==> src/rtl/perf_window_ctrl_pkg.sv <==
// Shared widths and state encodings for the performance measurement window controller.
package perf_window_ctrl_pkg;

    localparam int unsigned CYCLE_CNT_W = 32;
    localparam int unsigned PERF_CNT_W  = CYCLE_CNT_W;

    typedef enum logic [2:0] {
        StIdle   = 3'd0,
        StArmed  = 3'd1,
        StCount  = 3'd2,
        StReport = 3'd3,
        StDone   = 3'd4
    } pw_state_e;

endpackage

==> src/rtl/rise_detect.sv <==
// Single-cycle pulse on each rising edge of d_i; the history register updates every cycle.
module rise_detect (
    input  logic clk_i,
    input  logic rstn_i,
    input  logic d_i,
    output logic pulse_o
);

    logic prev_q;

    always_ff @(posedge clk_i) begin
        if (!rstn_i) begin
            prev_q <= 1'b0;
        end else begin
            prev_q <= d_i;
        end
    end

    assign pulse_o = d_i & ~prev_q;

endmodule

==> src/rtl/perf_window_ctrl.sv <==
// Measurement-window controller: arm, open on trigger, count cycles or retire edges,
// close on stop or saturation, then hand the final count over a valid/ready handshake.
module perf_window_ctrl
    import perf_window_ctrl_pkg::*;
#(
    parameter int unsigned CNT_W = PERF_CNT_W
) (
    input  logic             clk_i,
    input  logic             rstn_i,
    input  logic             arm_i,
    input  logic             mode_i,
    input  logic             trigger_i,
    input  logic             stop_i,
    input  logic             retire_i,
    input  logic             report_ready_i,
    output logic             report_valid_o,
    output logic [CNT_W-1:0] report_data_o,
    output logic [CNT_W-1:0] count_o,
    output logic             overflow_o,
    output logic             busy_o,
    output logic [2:0]       state_o
);

    localparam logic [CNT_W-1:0] CntMax = '1;
    localparam logic [CNT_W-1:0] CntOne = {{(CNT_W-1){1'b0}}, 1'b1};

    pw_state_e        state_q, state_d;
    logic [CNT_W-1:0] count_q, count_d, data_q, data_d, count_inc;
    logic             ov_q, ov_d, mode_q, mode_d, valid_q, valid_d, busy_q, busy_d;
    logic             retire_rise;

    rise_detect u_retire_rise (
        .clk_i   (clk_i),
        .rstn_i  (rstn_i),
        .d_i     (retire_i),
        .pulse_o (retire_rise)
    );

    always_ff @(posedge clk_i) begin
        if (!rstn_i) begin
            state_q <= StIdle;
        end else begin
            state_q <= state_d;
        end
    end

    always_comb begin
        // Saturating increment; in mode 1 only a retire rising edge counts.
        count_inc = count_q;
        if ((!mode_q || retire_rise) && (count_q != CntMax)) begin
            count_inc = count_q + CntOne;
        end

        state_d = state_q;
        unique case (state_q)
            StIdle:   if (arm_i) state_d = StArmed;
            StArmed: begin
                if (!arm_i) begin
                    state_d = StIdle;
                end else if (trigger_i) begin
                    state_d = StCount;
                end
            end
            StCount: begin
                if (!arm_i) begin
                    state_d = StIdle;
                end else if (stop_i || (count_inc == CntMax)) begin
                    state_d = StReport;
                end
            end
            StReport: if (report_ready_i) state_d = StDone;
            StDone:   if (!arm_i) state_d = StIdle;
            default:  state_d = StIdle;
        endcase
    end

    always_comb begin
        count_d = count_q;
        ov_d    = ov_q;
        mode_d  = mode_q;
        data_d  = data_q;
        unique case (state_q)
            StArmed: begin
                if (arm_i && trigger_i) begin
                    count_d = '0;
                    ov_d    = 1'b0;
                    mode_d  = mode_i;
                end
            end
            StCount: begin
                if (arm_i) begin
                    count_d = count_inc;
                    if (state_d == StReport) begin
                        data_d = count_inc;
                        ov_d   = !stop_i;
                    end
                end
            end
            default: ;
        endcase
        valid_d = (state_d == StReport);
        busy_d  = (state_d == StCount) || (state_d == StReport);
    end

    always_ff @(posedge clk_i) begin
        if (!rstn_i) begin
            count_q <= '0;
            data_q  <= '0;
            ov_q    <= 1'b0;
            mode_q  <= 1'b0;
            valid_q <= 1'b0;
            busy_q  <= 1'b0;
        end else begin
            count_q <= count_d;
            data_q  <= data_d;
            ov_q    <= ov_d;
            mode_q  <= mode_d;
            valid_q <= valid_d;
            busy_q  <= busy_d;
        end
    end

    assign report_valid_o = valid_q;
    assign report_data_o  = data_q;
    assign count_o        = count_q;
    assign overflow_o     = ov_q;
    assign busy_o         = busy_q;
    assign state_o        = state_q;

endmodule

==> config.mk <==
export PLATFORM = asap7
export DESIGN_NAME = perf_window_ctrl
export DESIGN_NICKNAME = d
export VERILOG_FILES = /design/src/rtl/perf_window_ctrl_pkg.sv /design/src/rtl/rise_detect.sv /design/src/rtl/perf_window_ctrl.sv
export SDC_FILE = /design/constraint.sdc
export NUM_CORES = 1
export LEC_CHECK = 0
export BUFFER_PORTS_ARGS = -buffer_cell BUFx2_ASAP7_75t_R
export CORE_UTILIZATION = 40
export CORNER = TC
export CTS_BUF_LIST = BUFx4_ASAP7_75t_R BUFx8_ASAP7_75t_R
export DETAILED_ROUTE_END_ITERATION = 10
export PLACE_DENSITY = 0.74
export SKIP_CTS_REPAIR_TIMING = 1
export SLEW_MARGIN = 20
export SYNTH_ARGS = -nofsm -noshare
export SYNTH_HDL_FRONTEND = slang
export SYNTH_HIERARCHICAL = 1
export SYNTH_MINIMUM_KEEP_SIZE = 0
export SYNTH_SLANG_ARGS = --single-unit
==> constraint.sdc <==
# times in ps, capacitances in fF
create_clock -name clk_i -period 461 [get_ports clk_i]
set_input_delay 23.05 -clock clk_i [delete_from_list [all_inputs] [get_ports clk_i]]
set_output_delay 23.05 -clock clk_i [all_outputs]
set_load 3 [all_outputs]
==> results of run 1 <==
## worst min-delay path by stage
stage                                                 end      from  slack [ps]
final                             overflow_o$_SDFFE_PN0P_    stop_i           9
after global routing              overflow_o$_SDFFE_PN0P_    stop_i           5
after CTS                 u_retire_rise/prev_q$_SDFF_PN0_  retire_i         -21
after detailed placement  u_retire_rise/prev_q$_SDFF_PN0_  retire_i          50
after global placement    u_retire_rise/prev_q$_SDFF_PN0_  retire_i          49
after floorplan           u_retire_rise/prev_q$_SDFF_PN0_    rstn_i          28
## synthesized netlist by cell type, drive strengths merged, types with 8 or more instances
library cell	number	area, µm²
AOI21	9	1.05
XNOR2	21	3.37
OA21	25	2.55
AND2	40	3.67
INV	77	3.37
NOR2	22	1.92
AND4	8	0.816
OA211	29	3.38
OR2	13	1.14
OR4	21	2.16
AO21	17	1.49
OR3	47	4.13
AO32	23	2.68
AND3	17	1.49
OR5	10	1.17
BUF	39	3.38
DFFHQN	71	20.7
## metal layers
layer  GRT usage  vias to the layer above  part of all wire  wire length, µm
M4        0.0380                       52              0.14              254
M7             0                        -                 0                0
M5        0.0242                        0             0.030               53
M3         0.193                      478              0.47              839
M2         0.228                     2995              0.36              643
M1             -                     2167                 -                -
M6             0                        0                 0                0
## state kept, by name, indices dropped and copies added (netlist names)
name,count
report_data_o,32
overflow_o,1
report_valid_o,1
busy_o,1
state_o,2
count_o,32
u_retire_rise/prev_q,1
mode_q,1
## worst reg2reg max path, stage by stage (launching register included)
cell and delay (ps):
DFFHQNx1 60, OR4x1 46, OR4x1 49, BUFx3 27
OA31x2 32, AO21x1 25, OR5x1 46, OR5x1 48
OR4x2 49, AND2x6 36, OA211x2 37
## through the flow
stage	cell area [µm²]	utilization	setup TNS, ps	cells
finish	80.6	0.514	-17.3	772
global route	80.6	0.514	-164	772
CTS	78.8	0.502	-43.6	756
detailed placement	77.0	0.491	-4.54	740
global placement	77.0	0.491	0	740
floorplan	64.7	-	-323	533
## power by group through the flow
stage          Clock, mW  Sequential [mW]  Combinational (mW)
2_1_floorplan          0            0.191              0.0131
3_3_place_gp           0            0.191              0.0169
3_5_place_dp           0            0.191              0.0172
4_1_cts            0.127            0.184              0.0172
5_1_grt            0.133            0.184              0.0189
6_report           0.126            0.184              0.0182
## logic make-up after synthesis
logic type / count (synthesis) / share of synthesized area
AND/OR/NAND/NOR: 201 / 0.300
AO/OA/AOI/OAI: 124 / 0.223
buffers and inverters: 116 / 0.105
flip-flops: 71 / 0.321
XOR/XNOR: 21 / 0.0522
## area by class of cell
class,count,area (µm²)
Inverter,77,3.37
Timing Repair Buffer,169,14.5
Fill cell,804,76.3
Sequential cell,71,20.7
Tap cell,92,2.68
Clock buffer,13,1.55
Clock inverter,3,0.190
Multi-Input combinational cell,347,37.7
## cells in the final DEF, fill, tap and decap left out, types with 20 or more instances in the layout
cell,n
BUFx3,69
OR4x1,20
XNOR2x2,21
OA21x2,25
AND2x2,37
OR3x1,46
DFFHQNx1,71
INVx1,77
AO32x1,23
NOR2x1,20
BUFx2,84
OA211x2,29
==> results.toml, run 1 <==
[sta]
tightest_slew_ps = 173
whs_ps = 8.90
hold_viol = 0
period_needed_ps = 462
rsz0062_at_grt = "true"
setup_viol = 24
worst_slack_ps = -1.35
maxSlewHeadroom = 0.460
fmaxAchievable_mhz = 2160
finalCritPeriodShare = 1.00
maxSlewViolCount = 0
fin_skew_ps = 5.44

[yosys]
yosys_warnings = 33
ys_seq_area_frac = 0.321
synth-seq-cells = 71
synth.avg_cell_area_um2 = 0.121
synth-main-ff-cell = "DFFHQNx1"
yosysUniqueCellTypes = 33
async_flop_share = 0
postSynthCellCount = 533
synth.net_count = 541
synth_area_um2 = 64.6

[setup_path]
path_class = "flop to flop"
cp-start-kind = "flop"
path_cells = "OR4x1 > OR4x1 > BUFx3 > OA31x2 > AO21x1 > OR5x1 > OR5x1 > OR4x2 > AND2x6 > OA211x2"
cp.buffers_inverters = 1
cp.depth = 10
cp_slowest_cell = "DFFHQNx1"
critical_path.max_stage_delay_ps = 60
crit_fanout = 15
crit_path_end_kind = "flop"
cp_top_family = "simple AND/OR/NAND/NOR gates"
crit_start = "count_o[28]$_SDFFE_PN0P_"
crit_arrival_ps = 522
rr_startpoint = "count_o[28]$_SDFFE_PN0P_"
r2r-end = "report_data_o[0]$_SDFFE_PN0P_"
reg2reg_slack_ps = -1
required_ps = 520
cp-endpoint = "report_data_o[0]$_SDFFE_PN0P_"
worstRegToRegCells = 10

[global_route]
grt_pass1_wl_um = 2650
overflow = 0
track_usage = 0.0991
grt_max_degree = 64
grt_pass1_vias = 5108

[detailed_routing]
totalWireLength_um = 1790
route.detailed.wl_per_inst_um = 2.32
drtAntennaViolNets = 0
first_pass_iters = 4
drc = 0
dr_total_vias = 5692
drt_iter0_markers = 152
via_per_inst = 7.37

[power_and_ir_drop]
p_int_mw = 0.252
power_mw = 0.328
clkPwrFrac = 0.384
cellPowerDensity_nw_per_um2 = 4070
p_leak_nw = 96.8
power_switching_mw = 0.0753
pwr-share-comb = 0.055
sw_frac_of_total = 0.230
peakVddDrop_mv = 1.27
power_frac_seq = 0.560

[clock_tree]
cts_made_buffers = 9
htreeDepth = 3
cts.sinks = 71
clock_path_buffers = 2
cts.reportedPaths.clkPinSlew_ps = 24
clkLatencyLatePin_ps = 66
cts_root_buf = "BUFx4"
cts_tree = "built"

[placed_design]
routabilityCongestion = 0.644
pre_cts_ws_ps = -1.77
port_buffers = 77
dp_hpwl_um = 1350

[worst_hold_path]
worstHoldPathCells = 5
worstHoldPathType = "primary input to flop"

[floorplan]
initial_core_util = 0.411
die-area_um2 = 216
die_h_um = 14.7
io_pins = 78
core_um2 = 157
row_count = 46
die_x_um = 14.7

[run_status]
status = "complete, but fails checks"
violations = "setup timing"

[cells_and_area]
diodes = 0
syn_to_final_growth_pct = 24.9
drive_gt1_frac = 0.475
nets = 683

[job]
drv_cap = 0
Note: power is estimated with default switching activity, not from simulation.
==> run 2: changes to the inputs <==
ABC_AREA = 1   (was not set)
SYNTH_HIERARCHICAL = not set   (was 1)
SYNTH_MINIMUM_KEEP_SIZE = not set   (was 0)
==> run 2 against run 1 <==
Against the previous run:
- the flow still finishes with violations (setup timing)
- clock power about the same
- non-clock buffer count shrank 13
- combinational power grew 20%
- fmax shrank 1.3%
- final area increased by 5.0%
- total power grew 0.36%
- clock skew down 0.99 ps
- sequential cell count unchanged
- core utilization fell by 1.2 points
- count of clock-buffer cells in the layout shrank 2
- synthesized cell count up 11%
- cell count up 7.9%
- critical endpoint is now report_data_o[18]$_SDFFE_PN0P_
==> results.toml, run 2 <==
[run_status]
status = "complete, but fails checks"
violations = "setup timing"

[yosys]
postSynthCellCount = 591
async_flop_share = 0
synth_area_um2 = 68.4
synth.net_count = 599
yosysUniqueCellTypes = 27
synth.avg_cell_area_um2 = 0.116
ys_seq_area_frac = 0.303
yosys_warnings = 1
synth-seq-cells = 71
synthTopCellsByArea = "DFFHQNx1 (30%), NAND2x1 (12%), OAI21x1 (8.9%)"
synth_top_cell_area_share = 0.303
synth_most_common_cell = "NAND2x1"
yosysTopAreaCell = "DFFHQNx1"
synth_commonest_cells = "NAND2x1 (96), INVx1 (93), DFFHQNx1 (71), NOR2x1 (57), OAI21x1 (52)"
synth-main-ff-cell = "DFFHQNx1"

[detailed_routing]
totalWireLength_um = 1570
drc = 0
drtAntennaViolNets = 0
drt_iter0_markers = 62
dr_total_vias = 5307
first_pass_iters = 4
via_per_inst = 6.37
route.detailed.wl_per_inst_um = 1.88

[cells_and_area]
final_cells = 833
mostFrequentLayoutCells = "INVx1 (93), NAND2x1 (85), BUFx2 (85)"
post-route-util = 0.502
fillerInstances = 869
final_area_um2 = 84.7
nets = 740
drive_gt1_frac = 0.393
diodes = 0
syn_to_final_growth_pct = 23.8
layout_commonest_cell = "INVx1"

[power_and_ir_drop]
power_frac_seq = 0.559
clkPwrFrac = 0.375
power_mw = 0.329
sw_frac_of_total = 0.255
pwr-share-comb = 0.066
peakVddDrop_mv = 1.59
p_int_mw = 0.245
p_leak_nw = 91.2
cellPowerDensity_nw_per_um2 = 3890
power_switching_mw = 0.0838

[clock_tree]
htreeDepth = 3
cts.sinks = 71
cts_root_buf = "BUFx4"
clkLatencyLatePin_ps = 66
clock_path_buffers = 2
cts_made_buffers = 9
cts_tree = "built"
cts.reportedPaths.clkPinSlew_ps = 23

[placed_design]
pre_cts_ws_ps = -10.2
routabilityCongestion = 0.573
dp_hpwl_um = 1150
placed_area_um2 = 78.4
dp_cells = 780
port_buffers = 77

[sta]
maxSlewViolCount = 0
finalCritPeriodShare = 1.02
tightest_slew_ps = 157
whs_ps = 5.80
worst_slack_ps = -7.52
hold_viol = 0
setup_viol = 32
maxSlewHeadroom = 0.508
fin_skew_ps = 4.45
period_needed_ps = 469
final.setup.tns_ps = -176
fmaxAchievable_mhz = 2130
rsz0062_at_grt = "true"

[global_route]
track_usage = 0.0789
grt_pass1_vias = 4796
grt_max_degree = 49
overflow = 0
grt_pass1_wl_um = 2280

[worst_hold_path]
worstHoldPathType = "primary input to flop"

[floorplan]
core_um2 = 169
io_pins = 78
die-area_um2 = 227
die_h_um = 15.1
die_x_um = 15.1
row_count = 48
initial_core_util = 0.405

[setup_path]
cp-start-kind = "flop"
path_class = "flop to flop"
crit_path_end_kind = "flop"
crit_fanout = 10
required_ps = 513
crit_arrival_ps = 520

[job]
drv_cap = 0
## run 2: logic make-up (layout without fill, tap and decap cells)
logic type | Yosys count | count (layout) | synth area share
xor gates and xnor gates | 15 | 15 | 0.0352
buffers and inverters | 120 | 266 | 0.0959
DFF | 71 | 71 | 0.303
and+or+nand+nor | 240 | 240 | 0.322
AOI/OAI and AO/OA | 145 | 145 | 0.244
## run 2: worst paths after layout
path	cells past startpoint	start	endpoint	slack, ps
hold reg to reg	1	report_data_o[7]$_SDFFE_PN0P_	report_data_o[7]$_SDFFE_PN0P_	53
setup reg to reg	16	count_o[13]$_SDFFE_PN0P_	report_data_o[18]$_SDFFE_PN0P_	-8
hold / removal	3	mode_i	mode_q$_SDFFE_PN0P_	6
setup / recovery	16	count_o[13]$_SDFFE_PN0P_	report_data_o[18]$_SDFFE_PN0P_	-8
## run 2: routing by layer
layer / vias to the layer above / track usage / wire length [µm]
M6: 0 / 0 / 0
M1: 2140 / - / -
M7: - / 0 / 0
M3: 298 / 0.161 / 773
M4: 39 / 0.0324 / 152
M2: 2830 / 0.172 / 613
M5: 0 / 0.0172 / 25
## run 2: final cells by class
class	instances	area, µm²	area share
clock inverter	5	0.379	0.00448
timing repair buffer	156	13.5	0.159
clock buffer	11	1.27	0.0150
sequential	71	20.7	0.245
tap	96	2.80	0.0331
multi-input combinational	400	41.9	0.495
inverter	94	4.13	0.0487
## run 2: critical path, cell delays in order (launching register included)
cell and delay [ps]:
DFFHQNx1 59, NOR2x1 25, NAND2x1 28, NOR2x2 18, NAND2x2 20, OAI21x1 31, BUFx6f 34, INVx1 21
NAND2x1 18, AOI211x1 23, NAND2x1 17, NOR2x1 15, AOI21x1 14, OR3x2 48, BUFx6f 25, BUFx4 37
AOI21x1 16
## run 2: power by group through the flow
stage          sequential (mW)  clock (mW)  combinational, mW
6_report                 0.184       0.123             0.0218
5_1_grt                  0.184       0.130             0.0228
4_1_cts                  0.184       0.124             0.0187
3_5_place_dp             0.192           0             0.0187
3_3_place_gp             0.192           0             0.0177
2_1_floorplan            0.192           0             0.0148
==> run 3: changes to the inputs <==
PLACE_DENSITY = 0.72   (was 0.74)
SLEW_MARGIN = not set   (was 20)
clock period = 520 ps   (was 461 ps; I/O delays follow)
==> run 3 against run 2 <==
Against the previous run:
- core utilization decreased by 3.0 points
- final area decreased by 6.0%
- sequential cell count unchanged
- global-route usage decreased by 0.085 points
- the run now ends clean
- clock skew increased by 0.26 ps
- die area unchanged
- via count decreased by 4.7%
- sequential share of layout area increased by 1.6 points
- register-to-register slack improved by 33 ps
==> results.toml, run 3 (synthesis results as in run 2) <==
[run_status]
status = "finished clean"

[global_route]
track_usage = 0.0781
overflow = 0
gr-usage-m3 = 0.152
grt.busiest_layer = "M2"
grtUsagem4 = 0.0311
grt_pass1_vias = 4637
grt_max_degree = 50
use_m2 = 0.176
grt_pass1_wl_um = 2260

[cells_and_area]
nets = 702
diodes = 0
mostFrequentLayoutCells = "NAND2x1 (96), INVx1 (93), BUFx2 (83)"
post-route-util = 0.472
layout_commonest_cell = "NAND2x1"
syn_to_final_growth_pct = 16.3
final_cells = 795
fillerInstances = 867
drive_gt1_frac = 0.345

[sta]
finalCritPeriodShare = 0.951
fin_skew_ps = 4.70
maxSlewViolCount = 0
hold_viol = 0
setup_viol = 0
tightest_slew_ps = 216
final.setup.tns_ps = 0
period_needed_ps = 495
rsz0062_at_grt = "false"
maxSlewHeadroom = 0.325
fmaxAchievable_mhz = 2020
worst_slack_ps = 25.5

[floorplan]
core_um2 = 169
die_x_um = 15.1
initial_core_util = 0.405
io_pins = 78
row_count = 48
die-area_um2 = 227
die_h_um = 15.1

[clock_tree]
cts.sinks = 71
cts_root_buf = "BUFx4"
clkLatencyLatePin_ps = 66
cts.reportedPaths.clkPinSlew_ps = 23
cts_made_buffers = 9
cts_tree = "built"
clock_path_buffers = 2
htreeDepth = 3

[setup_path]
rr_startpoint = "count_o[16]$_SDFFE_PN0P_"
crit_path_end_kind = "flop"
crit_arrival_ps = 546
cp.buffers_inverters = 2
cp_top_family = "simple AND/OR/NAND/NOR gates"
crit_start = "count_o[16]$_SDFFE_PN0P_"
cp_slowest_cell = "DFFHQNx1"
crit_fanout = 40
required_ps = 572
path_class = "flop to flop"
path_cells = "NOR2x1 > NAND2x2 > NOR2x2 > NAND2x2 > OAI21x1 > BUFx3 > NAND2x1 > OAI21x1 > NAND2x1 > NOR2x1 > NAND2x1 > NOR2x1 > AOI21x1 > OR3x1 > BUFx8 > OAI21x1 > AOI21x1"
cp-start-kind = "flop"
critical_path.max_stage_delay_ps = 70

[placed_design]
dp_hpwl_um = 1120
pre_cts_ws_ps = 16.8
port_buffers = 77
routabilityCongestion = 0.596
dp_cells = 754

[worst_hold_path]
worstHoldPathType = "primary input to flop"
hold_start = "stop_i"

[detailed_routing]
route.detailed.wl_per_inst_um = 1.81
dr_total_vias = 5055
via_per_inst = 6.36
totalWireLength_um = 1440
drt_iter0_markers = 80
first_pass_iters = 3
wl_m2_um = 562
drtAntennaViolNets = 0
dr_wl_m4_um = 146
drc = 0
route.m3.wl_um = 686

[power_and_ir_drop]
p_leak_nw = 80.2
peakVddDrop_mv = 1.34
cellPowerDensity_nw_per_um2 = 3500

[job]
drv_cap = 0
run 3: cell count changes in the layout (fill, tap and decap cells not counted), moves of 3 or more:
cell and delta:
NAND2x1 +11, NAND2x2 -11, INVx4 +3, BUFx6f -9, BUFx3 -23
run 3: stage by stage:
step           area [µm²]  power [mW]  hold WS [ps]
2_1_floorplan        68.4       0.183          33.0
3_3_place_gp         75.9       0.186          52.0
3_5_place_dp         75.9       0.186          51.7
4_1_cts              77.3       0.279         -21.5
5_1_grt              79.5       0.285         0.279
6_report             79.5       0.279          4.07
run 3: worst paths after layout:
path | cells after the start | slack [ps] | to
hold reg to reg | 1 | 53 | report_data_o[7]$_SDFFE_PN0P_
hold / removal | 4 | 4 | overflow_o$_SDFFE_PN0P_
setup / recovery | 17 | 25 | report_data_o[3]$_SDFFE_PN0P_
setup reg to reg | 17 | 25 | report_data_o[3]$_SDFFE_PN0P_
run 3: where the power goes:
group	switching [mW]	leakage [nW]	total (mW)	internal [mW]
combinational	0.0108	62.9	0.0167	0.00583
clock	0.0602	1.65	0.0988	0.0386
sequential	0.000850	15.7	0.163	0.162
total	0.0719	80.2	0.279	0.207
run 3: tightest hold or removal path, cell delays in order:
cell	delay (ps)
BUFx2	13
BUFx2	18
OR3x1	17
AOI21x1	9
run 3: cell type report:
class                   instances  area [µm²]  area share
multi-input cells             400        41.2       0.518
flip-flops and latches         71        20.7       0.261
repair buffers                118        9.26       0.116
inverters                      94        4.13      0.0519
well taps                      96        2.80      0.0352
clock buffers                  10        1.02      0.0128
clock inverters                 6       0.437     0.00550
run 3: per-layer routing:
layer / vias to the layer above / share of wire
M7: - / 0
M6: 0 / 0
M3: 254 / 0.48
M5: 0 / 0.028
M2: 2688 / 0.39
M1: 2064 / -
M4: 49 / 0.10
